==> config.mk <==
export PLATFORM = asap7
export DESIGN_NAME = leitor_7segmentos
export DESIGN_NICKNAME = d
export VERILOG_FILES = /design/src/rtl/leitor_7segmentos_pkg.sv /design/src/rtl/segmentos_para_hex.sv /design/src/rtl/leitor_7segmentos.sv
export SDC_FILE = /design/constraint.sdc
export NUM_CORES = 1
export LEC_CHECK = 0
export BUFFER_PORTS_ARGS = -buffer_cell BUFx3_ASAP7_75t_R
export CELL_PAD_IN_SITES_DETAIL_PLACEMENT = 0
export CELL_PAD_IN_SITES_GLOBAL_PLACEMENT = 2
export CORE_MARGIN = 1
export CORE_UTILIZATION = 41
export CORNER = TC
export DETAILED_ROUTE_END_ITERATION = 10
export PLACE_DENSITY_LB_ADDON = 0.1
export SLEW_MARGIN = 20
export SYNTH_ARGS = -nofsm -noshare
export SYNTH_HDL_FRONTEND = slang
export SYNTH_HIERARCHICAL = 1
export SYNTH_MINIMUM_KEEP_SIZE = 0
export SYNTH_SLANG_ARGS = --single-unit
export TNS_END_PERCENT = 1
==> constraint.sdc <==
# times in ps, capacitances in fF
create_clock -name clk -period 1037 [get_ports clk]
set_input_delay 51.85 -clock clk [delete_from_list [all_inputs] [get_ports clk]]
set_output_delay 51.85 -clock clk [all_outputs]
set_load 0.5 [all_outputs]
==> src/rtl/leitor_7segmentos_pkg.sv <==
// Shared active-low seven-segment patterns (bit order g..a) used by both the
// display encoder and the segment reader, so the two tables cannot drift.
package leitor_7segmentos_pkg;

    localparam logic [6:0] SEG_0     = 7'b1000000;
    localparam logic [6:0] SEG_1     = 7'b1111001;
    localparam logic [6:0] SEG_2     = 7'b0100100;
    localparam logic [6:0] SEG_3     = 7'b0110000;
    localparam logic [6:0] SEG_4     = 7'b0011001;
    localparam logic [6:0] SEG_5     = 7'b0010010;
    localparam logic [6:0] SEG_6     = 7'b0000010;
    localparam logic [6:0] SEG_7     = 7'b1111000;
    localparam logic [6:0] SEG_8     = 7'b0000000;
    localparam logic [6:0] SEG_9     = 7'b0010000;
    localparam logic [6:0] SEG_A     = 7'b0001000;
    localparam logic [6:0] SEG_B     = 7'b0000011;
    localparam logic [6:0] SEG_C     = 7'b1000110;
    localparam logic [6:0] SEG_D     = 7'b0100001;
    localparam logic [6:0] SEG_E     = 7'b0000110;
    localparam logic [6:0] SEG_F     = 7'b0001110;
    localparam logic [6:0] SEG_BLANK = 7'b1111111;

    // Indexed by the hex value it represents.
    localparam logic [6:0] SEG_TABLE [16] = '{
        SEG_0, SEG_1, SEG_2, SEG_3, SEG_4, SEG_5, SEG_6, SEG_7,
        SEG_8, SEG_9, SEG_A, SEG_B, SEG_C, SEG_D, SEG_E, SEG_F
    };

endpackage

==> src/rtl/segmentos_para_hex.sv <==
// Combinational reverse lookup: active-low segment pattern -> 4-bit hex value,
// flagging whether the pattern is a known digit or the all-off blank.
module segmentos_para_hex
    import leitor_7segmentos_pkg::*;
(
    input  logic [6:0] seg,
    output logic [3:0] valor,
    output logic       eh_valido,
    output logic       eh_branco
);

    always_comb begin
        valor     = 4'd0;
        eh_valido = 1'b0;
        for (int i = 0; i < 16; i++) begin
            if (seg == SEG_TABLE[i]) begin
                valor     = 4'(i);
                eh_valido = 1'b1;
            end
        end
    end

    assign eh_branco = (seg == SEG_BLANK);

endmodule

==> src/rtl/leitor_7segmentos.sv <==
// Seven-segment bus reader: waits for a stable {dig_sel, seg} pair, then
// decodes it once into the selected digit register with a valid flag.
module leitor_7segmentos
    import leitor_7segmentos_pkg::*;
#(
    parameter int NUM_DIGITS    = 4,
    parameter int STABLE_CYCLES = 4,
    localparam int IW = (NUM_DIGITS > 1) ? $clog2(NUM_DIGITS) : 1
) (
    input  logic                    clk,
    input  logic                    rst,
    input  logic [6:0]              seg,
    input  logic [NUM_DIGITS-1:0]   dig_sel,
    output logic [4*NUM_DIGITS-1:0] digits,
    output logic [NUM_DIGITS-1:0]   digit_valid,
    output logic                    update,
    output logic                    err,
    output logic [IW-1:0]           last_idx
);

    localparam int         PW  = NUM_DIGITS + 7;
    localparam logic [3:0] SAT = 4'(STABLE_CYCLES - 1);

    logic [PW-1:0]           pair_q, pair_d;
    logic [3:0]              cnt_q, cnt_d;
    logic                    committed_q, committed_d;
    logic [4*NUM_DIGITS-1:0] digits_q, digits_d;
    logic [NUM_DIGITS-1:0]   valid_q, valid_d;
    logic                    update_q, update_d;
    logic                    err_q, err_d;
    logic [IW-1:0]           last_idx_q, last_idx_d;

    logic [NUM_DIGITS-1:0]   sel_w;
    logic                    onehot_w;
    logic [IW-1:0]           idx_w;
    logic [3:0]              valor_w;
    logic                    eh_valido_w, eh_branco_w;
    logic                    same_w, commit_w;

    // Decode from the registered copy; it equals the live pair whenever a commit fires.
    segmentos_para_hex u_dec (
        .seg       (pair_q[6:0]),
        .valor     (valor_w),
        .eh_valido (eh_valido_w),
        .eh_branco (eh_branco_w)
    );

    assign pair_d   = {dig_sel, seg};
    assign same_w   = (pair_d == pair_q);
    assign sel_w    = pair_q[PW-1:7];
    assign onehot_w = (sel_w != '0) && ((sel_w & (sel_w - 1'b1)) == '0);

    always_comb begin
        idx_w = '0;
        for (int i = 0; i < NUM_DIGITS; i++) begin
            if (sel_w[i]) idx_w = IW'(i);
        end
    end

    always_comb begin
        cnt_d       = cnt_q;
        committed_d = committed_q;
        commit_w    = 1'b0;
        if (same_w) begin
            if (cnt_q != SAT) cnt_d = cnt_q + 4'd1;
            // Fires on the SAT-1 -> SAT transition, at most once per stable window.
            if (cnt_q == SAT - 4'd1 && !committed_q) begin
                commit_w    = 1'b1;
                committed_d = 1'b1;
            end
        end else begin
            cnt_d       = 4'd0;
            committed_d = 1'b0;
        end
    end

    always_comb begin
        digits_d   = digits_q;
        valid_d    = valid_q;
        last_idx_d = last_idx_q;
        update_d   = 1'b0;
        err_d      = 1'b0;
        if (commit_w && onehot_w) begin
            last_idx_d = idx_w;
            if (eh_valido_w) begin
                digits_d[4*int'(idx_w) +: 4] = valor_w;
                valid_d[idx_w]               = 1'b1;
                update_d                     = 1'b1;
            end else begin
                valid_d[idx_w] = 1'b0;
                err_d          = !eh_branco_w;
            end
        end
    end

    always_ff @(posedge clk or posedge rst) begin
        if (rst) begin
            pair_q      <= '0;
            cnt_q       <= 4'd0;
            committed_q <= 1'b0;
            digits_q    <= '0;
            valid_q     <= '0;
            update_q    <= 1'b0;
            err_q       <= 1'b0;
            last_idx_q  <= '0;
        end else begin
            pair_q      <= pair_d;
            cnt_q       <= cnt_d;
            committed_q <= committed_d;
            digits_q    <= digits_d;
            valid_q     <= valid_d;
            update_q    <= update_d;
            err_q       <= err_d;
            last_idx_q  <= last_idx_d;
        end
    end

    assign digits      = digits_q;
    assign digit_valid = valid_q;
    assign update      = update_q;
    assign err         = err_q;
    assign last_idx    = last_idx_q;

endmodule

## Yosys cells after proc, flatten, opt, wreduce, memory -nomap -nowiden

Index checks and enable logic that the tools add are counted.

| storage, ports and cells | value |
|---|---|
| register bits after elaboration | 40 |
| input bits | 13 |
| output and inout bits | 24 |
| logic and storage cells | 98 |

| operators by class | value |
|---|---|
| $add $sub $neg | 3 |
| order comparisons | 2 |
| eq/ne operators | 21 |
| shift-type cells | 2 |
| multiplexer cells | 48 |
| bitwise logic cells | 4 |
| reduce and logical (&&, ||, !) cells | 10 |

Operators with widths:

| operator | number |
|---|---|
| 2-to-1 mux 4 bit | 11 |
| == test 7 bit, second input constant | 5 |
| negator 4 -> 33 bit | 1 |
| variable shift 4 x 33 -> 16 bit, first input constant | 1 |
| variable part select 4 x 33 -> 16 bit | 1 |
| 2-to-1 mux 1 bit | 27 |
| == test 7 x 5 -> 1 bit, second input constant | 3 |
| == test 7 x 6 -> 1 bit, second input constant | 3 |
| bitwise mux 16 bit | 1 |
| == test 7 x 2 -> 1 bit, second input constant | 2 |
| == test 7 x 4 -> 1 bit, second input constant | 2 |
| 2-to-1 mux 3 bit | 4 |
| == test 11 bit | 1 |
| AND 4 bit | 2 |
| 2-to-1 mux 2 bit | 4 |
| == test 7 x 3 -> 1 bit, second input constant | 1 |
| zero test 7 bit | 1 |
| adder 4 x 1 -> 4 bit, second input constant | 1 |
| == test 4 x 2 -> 1 bit, second input constant | 1 |
| logical AND 1 bit | 4 |
| zero test 4 bit | 1 |
| != test 2 x 1 -> 1 bit, second input constant | 2 |
| != test 4 x 2 -> 1 bit, second input constant | 1 |
| inverter 4 bit | 1 |
| 8 further kinds | 9 |

## Logic depth before layout (Yosys ltp)

Gate-level depths: netlist of the first run.

| logic depth | value |
|---|---|
| depth after elaboration | 19 |
| mapped depth | 12 |
| mapped depth without buffers | 11 |

## Modules after synthesis

The synthesis of the first run kept the hierarchy.

Modules (own cells, without submodules):

| module | instances | cells an instance | area each (µm²) |
|---|---|---|---|
| leitor_7segmentos | 1 | 204 | 29.699 |
| segmentos_para_hex | 1 | 57 | 5.278 |

## Worst setup path after synthesis of the first run

Ideal clock, no wire load.

| path | value |
|---|---|
| kind | reg2reg |
| start point | register pair_q[0] |
| end point | register digits_q[11] (netlist: digits[11]) |
| data arrival time | 374.3 ps |
| required time | 1018.1 ps |
| setup slack | 643.9 ps |
| stages on the path, launching flop included | 13 |
| buffers on the path | 1 |
| path through | DFFASRHQNx1 INVx1 BUFx6f OR2x2 OR5x1 OA211x2 OAI21x1 OR4x2 AND2x2 AND3x1 OA211x2 AO21x1 OA21x2 |

RTL lines:

| item | RTL line | RTL |
|---|---|---|
| start: declaration | leitor_7segmentos.sv:24 | `logic [PW-1:0] pair_q, pair_d;` |
| start signal: assignment | leitor_7segmentos.sv:107 | `pair_q <= pair_d;` |
| zero test 7 bit | segmentos_para_hex.sv:16 | `if (seg == SEG_TABLE[i]) begin` |
| 2-to-1 mux 4 bit (7 in a row) | segmentos_para_hex.sv:16 |  |
| 2-to-1 mux 4 bit * | segmentos_para_hex.sv:16 |  |
| named net valor_w[3] | leitor_7segmentos.sv:36 | `logic [3:0] valor_w;` |
| variable part select 4 x 33 -> 16 bit * | leitor_7segmentos.sv:86 | `digits_d[4*int'(idx_w) +: 4] = valor_w;` |
| bitwise mux 16 bit * | leitor_7segmentos.sv:86 |  |
| end signal: assignment | leitor_7segmentos.sv:110 | `digits_q <= digits_d;` |
| end: declaration | leitor_7segmentos.sv:27 | `logic [4*NUM_DIGITS-1:0] digits_q, digits_d;` |

The timed path passes the listed nets; every way through them passes the cells marked *.
A chain may end at the register's enable or synchronous reset.

## Final worst setup path of the first run

| path | value |
|---|---|
| start point | register pair_q[2] |
| end point | register digits_q[9] (netlist: digits[9]) |

The elaborated chain is that of the path after synthesis.

==> impl_summary.md, run 1 <==
Status
The flow ran to the end, and the final reports show no timing, DRC or antenna violations.

Pwr
The total leakage power is around 33 nW. The cell area power density is around 1500 nW/um2. IR analysis of the VDD net gives a maximum drop of around 0.53 mV. The total power of the final layout is between 60 and 70 uW.

Timing
Summed over all failing endpoints, the final setup total negative slack is 0 ps. The worst slew margin relative to its limit is between 20% and 30%. The highest achievable clock rate is roughly 2400 MHz. The max-slew violation count is 0. For the final database, setup skew stands at about 5.1 ps.

The time the final worst path needs with I/O delays and setup is 425 ps. The minimum setup slack in the final design is 612 ps. Setup repair after global routing left no endpoint under its margin. The final hold violation count is 0.

The count of final setup violators is 0. For the pin with the worst max-slew slack, the measured transition is about 240 ps. In the finished design, the share of the clock period the worst path needs comes to between 40% and 50%.

Worst hold path
The launch point of the worst hold path is seg[6]. The type of the tightest min-delay check is in2reg.

Critical path
Walking the worst path, the cells encountered are INVx1 > NAND2x1 > OR5x1 > OA211x2 > OAI21x1 > OR4x2 > AND2x2 > AND3x1 > OA211x2 > AO21x1 > OA21x2. The nature of the critical path endpoint is a flop. The category of the critical setup timing path is reg2reg. The master of the slowest instance on the critical path is DFFASRHQNx1_ASAP7_75t_R. The buffering stage count on the worst path with inverters included is 1. Along the worst path, the maximum fanout reaches 9. The cell repeated most along the worst path is OA211x2_ASAP7_75t_R. The worst setup path is launched from a flop.

The data arrival at the endpoint of the critical path is between 400 and 500 ps. Data on the critical path is required at its endpoint by ~1100 ps. The startpoint of the worst setup timing path is pair_q[2]. The top cell family by delay on the critical path is simple AND/OR/NAND/NOR gates.

The biggest cell delay along the critical path is slightly below 70 ps. In this run the critical register-to-register path is launched from pair_q[2].

Drt
The per-cell via count in the routed design is ~6.2. In this run the remaining antenna-violating nets after routing total 0. The total routed wirelength is between 600 and 700 um. For this run, design rule violations remaining after detail routing come to 0. The detailed router finished its first iteration with 47 violations.

The detailed router placed roughly 2,500 vias in this run. The average routed wire per standard cell is roughly 1.6 um. For this run, the detailed router's first-pass iteration total came to 4.

Floorplan
The I/O pin count is 37. The die is about 11 um tall. The starting utilization of the core area is roughly 43%. The placement row count is 33. In this run the standard cell core region covers roughly 82 um2.

From left edge to right edge, the die measures ~11 um. The area enclosed by the die boundary is 126 um2.

Synth
The most repeated cell in the gate-level netlist after synthesis is INVx1_ASAP7_75t_R. A synthesized cell averages about 0.13 um2. Summing every instance area after synthesis gives ~35 um2. The biggest area contributor in the post-synthesis netlist is DFFASRHQNx1_ASAP7_75t_R.

The number of different library cells used by synthesis comes to 29. After synthesis, flip-flops and latches occupy a little over two fifths of the total area. The most instantiated flip-flop cell in the synthesis netlist is DFFASRHQNx1_ASAP7_75t_R. In the synthesized netlist the async set-or-reset flop fraction comes to 100%. After synthesis, the largest area contributor takes up 43.4% of total cell area. The number of synthesized register bits is 40.

The commonest cells after synthesis are INVx1_ASAP7_75t_R, DFFASRHQNx1_ASAP7_75t_R, AO21x1_ASAP7_75t_R. The count of warnings emitted by yosys is 33. In the post-synthesis netlist, the biggest area contributors are DFFASRHQNx1_ASAP7_75t_R, OA21x2_ASAP7_75t_R, AO21x1_ASAP7_75t_R, INVx1_ASAP7_75t_R, XNOR2x2_ASAP7_75t_R.

In the synthesized netlist, the number of instances is ~260.

Clock tree
The number of H-tree branching levels is 2. The number of cells upsized or downsized after cts is 0. The tree built by TritonCTS fans out to 40 sinks.

The worst-case clock buffer depth is 2. TritonCTS built the clock tree. The clock latency at the later pin of the worst-skew pair is approximately 53 ps. The quantity of hold-fixing buffers added after cts is 11.

Once the clock tree was built, the setup fixing pass inserted 0 buffers. In this run, CTS created clock tree buffers numbering 5. Clock tree synthesis selected as its root buffer the cell BUFx2_ASAP7_75t_R. The clock-pin slew on the worst setup and hold paths is 35 ps.

Finish
The fraction of layout instances using a drive strength above 1 is 33.3%. The antenna diode instance count is 0. The number of nets in the final layout is 358.

Relative to the synthesized area, the layout overhead comes to 20.8%.

Place
Before CTS, the worst setup slack after placement is 619 ps. The global placer's final weighted congestion is 0.521. Input and output buffers added on the ports amount to 36. Detailed placement finished with a half-perimeter wire length of between 500 and 600 um.

GRT
The first global-routing pass estimated about 1100 um of wire. In the global route stage, overall resource usage came out at about 6.7%. Summed over all layers, the global routing overflow is 0. The maximum number of pins on one net before global-route repair is 41.

The number of global-route vias before repair is 2,356.

Run
The count of max-cap constraint violations is 0.
## registers in the layout, summed over array words and instances, names as in the netlist
| signal | count |
|---|---|
| update | 1 |
| err | 1 |
| digits | 16 |
| last_idx | 2 |
| digit_valid | 4 |
| cnt_q | 4 |
| committed_q | 1 |
| pair_q | 11 |
## per-layer routing
metal / routed length [um] / vias to the layer above / global-route usage (%)
M7: 0 / - / 0
M3: 330 / 123 / 14.3
M2: 254 / 1389 / 14.0
M5: 13 / 0 / 1.58
M4: 60 / 14 / 2.52
M1: - / 1015 / -
M6: 0 / 0 / 0
## final timing paths
kind	end	slack, ps	cells past startpoint
max in group asynchronous	pair_q[3]	970	3
hold / removal	pair_q[6]	10	2
setup / recovery	digits[9]	612	11
hold reg to reg	last_idx[1]	66	3
min in group asynchronous	digit_valid[0]	30	3
setup reg to reg	digits[9]	612	11
## where the power goes
group          internal, mW  total [mW]  switching, mW
logic               0.00533      0.0125        0.00717
registers            0.0279      0.0287       0.000786
clock network       0.00990      0.0241         0.0142
## stage by stage
step	cells	cell area (um2)	util, %	hold WS, ps
after floorplan	300	36.7	-	41.5
after global placement	393	40.8	49.9	57.4
after detailed placement	393	40.8	49.9	57.6
after CTS	411	42.3	51.7	8.81
after global routing	411	42.3	51.7	6.66
final	411	42.3	51.7	10.3
## cells in the final DEF (no fill, tap or decap)
master / count
DFFASRHQNx1_ASAP7_75t_R: 40
NAND2x1_ASAP7_75t_R: 7
BUFx2_ASAP7_75t_R: 17
OR2x2_ASAP7_75t_R: 2
AND3x1_ASAP7_75t_R: 11
TIEHIx1_ASAP7_75t_R: 40
OR4x1_ASAP7_75t_R: 10
AND2x2_ASAP7_75t_R: 8
AND4x2_ASAP7_75t_R: 1
AND4x1_ASAP7_75t_R: 9
OA21x2_ASAP7_75t_R: 26
XOR2x2_ASAP7_75t_R: 2
BUFx10_ASAP7_75t_R: 1
OR3x1_ASAP7_75t_R: 10
XNOR2x1_ASAP7_75t_R: 2
OA211x2_ASAP7_75t_R: 9
AND5x1_ASAP7_75t_R: 2
XNOR2x2_ASAP7_75t_R: 10
NOR2x1_ASAP7_75t_R: 4
INVx1_ASAP7_75t_R: 53
AO221x1_ASAP7_75t_R: 1
BUFx3_ASAP7_75t_R: 37
NOR3x1_ASAP7_75t_R: 2
AO21x1_ASAP7_75t_R: 27
OR5x1_ASAP7_75t_R: 4
AOI21x1_ASAP7_75t_R: 4
AOI22x1_ASAP7_75t_R: 1
OR4x2_ASAP7_75t_R: 2
AO32x1_ASAP7_75t_R: 2
OAI21x1_ASAP7_75t_R: 1
## area by class of cell
cell class | count | area [um2]
fill | 447 | 39.5
multi-input combinational | 157 | 16.4
sequential | 40 | 15.2
timing repair buffer | 48 | 4.04
inverter | 53 | 2.32
tap | 66 | 1.92
tie | 40 | 1.75
clock buffer | 7 | 0.642
## logic make-up (layout without fill, tap and decap cells)
logic type | count (synthesis) | after routing | synth area share [%]
compound gates | 71 | 71 | 20.5
flops | 40 | 40 | 43.4
other cells | 1 | 40 | 0.125
buf+inv | 63 | 108 | 9.55
xor+xnor | 14 | 14 | 6.50
simple gates | 72 | 72 | 20.0
Power figures use the tool's default switching activity.
==> run 2, diff against run 1 <==
--- a/config.mk
+++ b/config.mk
@@ -9,7 +9,7 @@
 export CELL_PAD_IN_SITES_DETAIL_PLACEMENT = 0
 export CELL_PAD_IN_SITES_GLOBAL_PLACEMENT = 2
 export CORE_MARGIN = 1
-export CORE_UTILIZATION = 41
+export CORE_UTILIZATION = 38
 export CORNER = TC
 export DETAILED_ROUTE_END_ITERATION = 10
 export PLACE_DENSITY_LB_ADDON = 0.1
==> constraint.sdc (replaced) <==
# times in ps, capacitances in fF
create_clock -name clk -period 420 [get_ports clk]
set_input_delay 21 -clock clk [delete_from_list [all_inputs] [get_ports clk]]
set_output_delay 21 -clock clk [all_outputs]
set_load 0.5 [all_outputs]
==> run 2 against run 1 <==
Against the previous run: hold slack is essentially flat; fmax up 3.8%; sequential power is 150% higher; critical path type unchanged; largest power group unchanged.
==> impl_summary.md, run 2 (synthesis results as in run 1) <==
Pwr
The total leakage power came to 35.9 nW (+7.6%). The maximum resistive drop on vdd came to 1.49 mV (+180%). The cell area power density is 3880 nW/um2 (+150%).

Clock tree
The number of sinks on the clock net came to 40 (unchanged). The number of clock buffers inserted by TritonCTS is 5 (unchanged). The setup fix buffers added after clock tree synthesis is 0 (unchanged). The worst-case clock buffer depth was 2 (unchanged). The clock latency at the later pin of the worst-skew pair is 55 ps (+2 ps). The CTS tree is built. The clock-pin slew on the worst setup and hold paths is 39 ps (+3 ps). The number of H-tree branching levels is 2 (unchanged). CTS placed an instance of BUFx2_ASAP7_75t_R at the clock tree root.

Place
The half-perimeter wire length after detailed placement was 544 um (+7.7%). The cell total after placement was 401 (+2.0%). The instance area at placement is 41.3 um2 (+1.3%). The worst slack after detailed placement is 17.5 ps (-601 ps).

The number of input and output port buffers inserted is 36 (unchanged). The global placer's final weighted congestion is 0.529 (+1.5%).

Finish
The area growth from synthesis to layout is 27.6%. The number of fillers in the final layout came to 501 (+12%). The antenna diode instance count is 0 (unchanged). The fraction of layout instances using a drive strength above 1 came to 38.6% (+5.3 points). The number of flip-flops under the largest register name is 16 (unchanged). Leaving out fill and tap cells, the most frequent cell in the layout is INVx1_ASAP7_75t_R. The number of nets in the final layout is 385 (+7.5%). In the layout the commonest cells are INVx1_ASAP7_75t_R, DFFASRHQNx1_ASAP7_75t_R, TIEHIx1_ASAP7_75t_R, BUFx3_ASAP7_75t_R, BUFx2_ASAP7_75t_R.

The design area was 44.6 um2 (+5.6%). The number of standard cells in the layout, taps in and fillers out was 443 (+7.8%).

Critical path
The nature of the critical path endpoint is a flop. The required time of the critical path is 458 ps (-617 ps). The worst setup path is launched from a flop. The largest driver fanout on the critical path is 9 (unchanged). The data arrival at the endpoint of the critical path came to 448 ps (-15 ps). The category of the critical setup timing path is reg2reg.

Floorplan
The starting utilization of the core area is 38.7% (-4.0 points). The placement row count is 35 (+6.1%). The area enclosed by the die boundary was 134 um2 (+6.5%). The core area was 90.3 um2 (+10%). The floorplan die width is 11.6 um (+3.2%).

The I/O pin count was 37 (unchanged). The vertical die dimension came to 11.6 um (+3.2%).

GRT
The wire length of the first global-routing pass is 1150 um (+7.1%). The maximum number of pins on one net before global-route repair is 23 (-44%). The total track usage is 6.56% (-0.093 points). The number of global-route vias before repair is 2,427 (+3.0%). The total global routing overflow was 0 (unchanged).

Timing
The fraction of the cycle the final worst path needs is 97.5% (+57 points). The accumulated negative setup slack is 0 ps (unchanged). The minimum setup slack in the final design is 10.3 ps (-601 ps).

The worst clock skew on the final layout is 6.35 ps (+1.27 ps). The time the final worst path needs with I/O delays and setup is 410 ps (-15.6 ps). Setup repair after global routing left no endpoint under its margin. The transition at the pin with the smallest max-transition slack is 161 ps (-76.7 ps). The max-slew violation count was 0 (unchanged). The worst slew margin relative to its limit is 49.6% (+24 points).

The count of final setup violators is 0 (unchanged). The highest achievable clock rate is 2440 MHz (+3.8%). The final hold violation count is 0 (unchanged).

Run
The count of max-cap constraint violations came to 0 (unchanged).

Drt
The number of optimization iterations in the first detailed-route pass is 4 (unchanged). The remaining antenna violation count is 0 (unchanged). The initial detailed-routing violation count is 35 (-26%). The total number of vias is 2,704 (+6.4%). The total routed wirelength is 711 um (+7.9%). The average routed wire per standard cell was 1.60 um (about the same). The post-route DRC violation count is 0 (unchanged). The per-cell via count in the routed design is 6.10 (-1.3%).

Status
The run finished with clean final reports.

Worst hold path
In this run the worst hold path is classified as in2reg.
## run 2: cell count changes in the layout (fill, tap and decap cells not counted), sizes merged
cell / previous run / this run
BUF: 55 / 82
INV: 53 / 54
## run 2: layout make-up
class | instances | area (um2) | area share, %
repair buffers | 75 | 6.12 | 13.7
well taps | 70 | 2.04 | 4.57
tie cells | 40 | 1.75 | 3.92
flip-flops and latches | 40 | 15.2 | 34.0
clock buffers | 7 | 0.714 | 1.60
clock inverters | 1 | 0.0729 | 0.163
multi-input cells | 157 | 16.4 | 36.8
inverters | 53 | 2.33 | 5.23
## run 2: stage by stage
step / utilization, % / hold slack (ps) / power (mW)
3_3_place_gp: 45.8 / 26.6 / 0.104
2_1_floorplan: - / 10.6 / 0.0982
5_1_grt: 49.4 / 7.11 / 0.179
4_1_cts: 49.4 / 8.95 / 0.174
3_5_place_dp: 45.8 / 26.6 / 0.103
6_report: 49.4 / 10.4 / 0.173
## run 2: critical path, stage by stage, from the launching register on
cell and delay (ps):
DFFASRHQNx1_ASAP7_75t_R 67, INVx1_ASAP7_75t_R 33, OR2x2_ASAP7_75t_R 31, OR5x1_ASAP7_75t_R 44
OA211x2_ASAP7_75t_R 40, OAI21x1_ASAP7_75t_R 16, OR4x2_ASAP7_75t_R 26, AND2x2_ASAP7_75t_R 27
AND3x1_ASAP7_75t_R 31, OA211x2_ASAP7_75t_R 34, AO21x1_ASAP7_75t_R 21, OA21x2_ASAP7_75t_R 21
## run 2: final timing paths
kind,to,startpoint,slack (ps),cells after the start
min in group asynchronous,digit_valid[0],rst,11,3
worst min register to register,last_idx[0],last_idx[0],66,3
worst max register to register,digits[9],pair_q[0],10,11
max in group asynchronous,pair_q[1],rst,300,4
worst min-delay path,pair_q[8],dig_sel[1],10,4
worst max-delay path,digits[9],pair_q[0],10,11
## run 2: routing by layer
layer / vias to the layer above / routed length [um] / share of wire (%) / global-route usage [%]
M1: 1070 / - / - / -
M2: 1506 / 290 / 41 / 14.9
M3: 111 / 350 / 49 / 13.4
M4: 17 / 52 / 7.3 / 2.16
M5: 0 / 17 / 2.4 / 1.56
M6: 0 / 0 / 0 / 0
M7: - / 0 / 0 / 0
## run 2: report_power, final
part | switching (mW) | leakage (nW) | internal [mW]
logic | 0.0188 | 29.0 | 0.0165
clock network | 0.0378 | 0.895 | 0.0290
registers | 0.00203 | 6.04 | 0.0689
## run 2: timing repair
item                                    4_1_cts  5_1_grt
hold buffers                                 34        0
endpoints found under the hold margin        25        0
endpoints found under the setup margin        0        1
resized for setup                             0        1
==> run 3, diff against run 2 <==
--- a/config.mk
+++ b/config.mk
@@ -8,7 +8,7 @@
 export BUFFER_PORTS_ARGS = -buffer_cell BUFx3_ASAP7_75t_R
 export CELL_PAD_IN_SITES_DETAIL_PLACEMENT = 0
 export CELL_PAD_IN_SITES_GLOBAL_PLACEMENT = 2
-export CORE_MARGIN = 1
+export CORE_MARGIN = 1.2
 export CORE_UTILIZATION = 38
 export CORNER = TC
 export DETAILED_ROUTE_END_ITERATION = 10
==> run 3 against run 2 <==
Against the previous run: sequential share of layout area up 0.20 points; sequential power about the same; first-iteration DRC count up 97%; critical endpoint is now digits[8]; largest cell class unchanged; largest power group unchanged.
==> impl_summary.md, run 3 (synthesis results as in run 1) <==
Status
The run finished with clean final reports.

GRT
The number of global-route vias before repair came to 2,442 (+0.62%). The wire length of the first global-routing pass came to 1220 um (+5.4%). The maximum number of pins on one net before global-route repair came to 33 (+43%). The total global routing overflow came to 0 (unchanged). The total track usage is 6.31% (-0.25 points).

Timing
The fraction of the cycle the final worst path needs is 97.0% (-0.52 points). The worst clock skew on the final layout is 4.76 ps (-1.59 ps). The time the final worst path needs with I/O delays and setup came to 407 ps (-2.20 ps). The transition at the pin with the smallest max-transition slack is 195 ps (+33.6 ps). The final hold violation count was 0 (unchanged). The count of final setup violators is 0 (unchanged). The highest achievable clock rate is 2450 MHz (+0.54%).

The accumulated negative setup slack is 0 ps (unchanged). Setup repair after global routing left no endpoint under its margin. The max-slew violation count came to 0 (unchanged). The worst slew margin relative to its limit is 39.1% (-11 points).

Drt
The routed length on M2 is 311 um (+7.2%). The initial detailed-routing violation count is 69 (+97%). The average routed wire per standard cell is 1.67 um (+4.2%). The total routed wirelength is 736 um (+3.5%). The remaining antenna violation count is 0 (unchanged). The amount of wire on M3 after detailed routing is 358 um (+2.3%).

The per-cell via count in the routed design is 6.05 (-0.96%). The post-route DRC violation count is 0 (unchanged). The total number of vias is 2,660 (-1.6%).

The number of optimization iterations in the first detailed-route pass is 3 (-1). The amount of wire on M4 after detailed routing is 50 um (-3.8%).

Critical path
The biggest cell delay along the critical path is 69 ps (about the same). The data arrival at the endpoint of the critical path is 446 ps (about the same). The top cell family by delay on the critical path is simple AND/OR/NAND/NOR gates.

The category of the critical setup timing path is reg2reg. Walking the worst path, the cells encountered are INVx1 > NAND2x1 > OR5x1 > OA211x2 > OAI21x1 > OR4x2 > AND2x2 > AND3x1 > OA211x2 > AO21x1 > OA21x2. The master of the slowest instance on the critical path is DFFASRHQNx1_ASAP7_75t_R. The required time of the critical path was 459 ps (about the same).

The cell repeated most along the worst path is OA211x2_ASAP7_75t_R. STA classifies the critical path endpoint as a flop. The buffering stage count on the worst path with inverters included is 1 (unchanged). The largest driver fanout on the critical path is 9 (unchanged). The kind of launch point of the worst setup path is a flop.

Clock tree
The number of clock buffers inserted by TritonCTS was 5 (unchanged). The CTS tree is built. The tree is rooted in a BUFx2_ASAP7_75t_R. The number of sinks on the clock net is 40 (unchanged).

The quantity of hold-fixing buffers added after cts was 33 (-2.9%). The clock latency at the later pin of the worst-skew pair is 53 ps (-2 ps). The clock-pin slew on the worst setup and hold paths is 37 ps (-2 ps). The setup fix buffers added after clock tree synthesis is 0 (unchanged).

The number of cells upsized or downsized after cts was 0 (unchanged). The worst-case clock buffer depth is 2 (unchanged). The number of H-tree branching levels is 2 (unchanged).

Finish
The number of nets in the final layout is 385 (unchanged). In the layout the commonest cells are INVx1_ASAP7_75t_R, BUFx3_ASAP7_75t_R, DFFASRHQNx1_ASAP7_75t_R, TIEHIx1_ASAP7_75t_R, BUFx2_ASAP7_75t_R. The final design utilization came to 50.9% (+1.4 points). The number of fillers in the final layout is 489 (-2.4%). The area growth from synthesis to layout is 26.8%.

The antenna diode instance count is 0 (unchanged). The number of flip-flops under the largest register name was 16 (unchanged). Leaving out fill and tap cells, the most frequent cell in the layout is INVx1_ASAP7_75t_R. The fraction of layout instances using a drive strength above 1 came to 38.2% (-0.43 points).

The number of standard cells in the layout, taps in and fillers out is 440 (-0.68%).

Place
The number of input and output port buffers inserted is 36 (unchanged). The cell total after placement is 400 (-0.25%). The global placer's final weighted congestion is 0.542 (+2.4%).

The half-perimeter wire length after detailed placement is 544 um (-0.13%).

Floorplan
The placement row count is 34 (-2.9%). The I/O pin count is 37 (unchanged). The area enclosed by the die boundary is 144 um2 (+7.0%). The vertical die dimension was 12.0 um (+3.5%). The floorplan die width is 12.0 um (+3.5%).

The starting utilization of the core area is 40.1% (+1.4 points). The core area is 87.2 um2 (-3.4%).

Pwr
The cell area power density came to 3760 nW/um2 (-3.1%). The maximum resistive drop on vdd was 1.39 mV (-7.0%). The total leakage power is 35.5 nW (-1.0%).

Worst hold path
The type of the tightest min-delay check is in2async.

Run
The count of max-cap constraint violations is 0 (unchanged).
## run 3: changes by cell type in the layout (fill, tap and decap cells not counted)
cell	delta
INVx2_ASAP7_75t_R	-1
BUFx10_ASAP7_75t_R	+1
BUFx3_ASAP7_75t_R	+2
INVx3_ASAP7_75t_R	-1
BUFx6f_ASAP7_75t_R	-1
BUFx8_ASAP7_75t_R	-2
INVx1_ASAP7_75t_R	+1
## run 3: power by group
group,total [mW],switching [mW],internal (mW)
Clock,0.0603,0.0358,0.0245
Sequential,0.0709,0.00197,0.0689
Combinational,0.0357,0.0191,0.0165
## run 3: per-stage QoR
stage	hold slack (ps)	worst slack, ps	cell area, um2	power (mW)
finish	7.58	12.5	44.4	0.167
global route	9.82	1.48	44.4	0.173
CTS	10.3	14.5	44.4	0.167
detailed placement	26.7	19.9	41.3	0.104
global placement	26.7	25.9	41.3	0.104
floorplan	10.6	26.9	36.7	0.0982
## run 3: path summary, 6_finish.rpt
check	end	start	depth (start not counted)	slack [ps]
worst max register to register	digits[8]	pair_q[1]	11	13
min in group clk	pair_q[8]	dig_sel[1]	4	14
worst min-delay path	digit_valid[1]	rst	2	8
worst max-delay path	digits[8]	pair_q[1]	11	13
max in group asynchronous	pair_q[1]	rst	3	305
worst min register to register	last_idx[1]	last_idx[1]	3	66
## run 3: worst register-to-register path: cells and delay by family (launching register included)
kind,cells,stage delay (ps)
flops,1,69
simple gates,5,151
compound gates,5,135
buf+inv,1,40
## run 3: final cells by class
type / count / area [um2] / area share (%)
clock buffer: 7 / 0.642 / 1.45
inverter: 53 / 2.32 / 5.23
multi-input combinational: 157 / 16.4 / 37.0
sequential: 40 / 15.2 / 34.2
tap: 68 / 1.98 / 4.47
tie: 40 / 1.75 / 3.94
timing repair buffer: 75 / 6.08 / 13.7
## run 3: layer usage
metal / GRT usage, % / part of all wire, % / vias to the layer above
M7: 0 / 0 / -
M6: 0 / 0 / 0
M5: 1.36 / 2.0 / 0
M4: 2.03 / 6.8 / 17
M3: 12.8 / 49 / 115
M2: 14.5 / 42 / 1459
M1: - / - / 1069
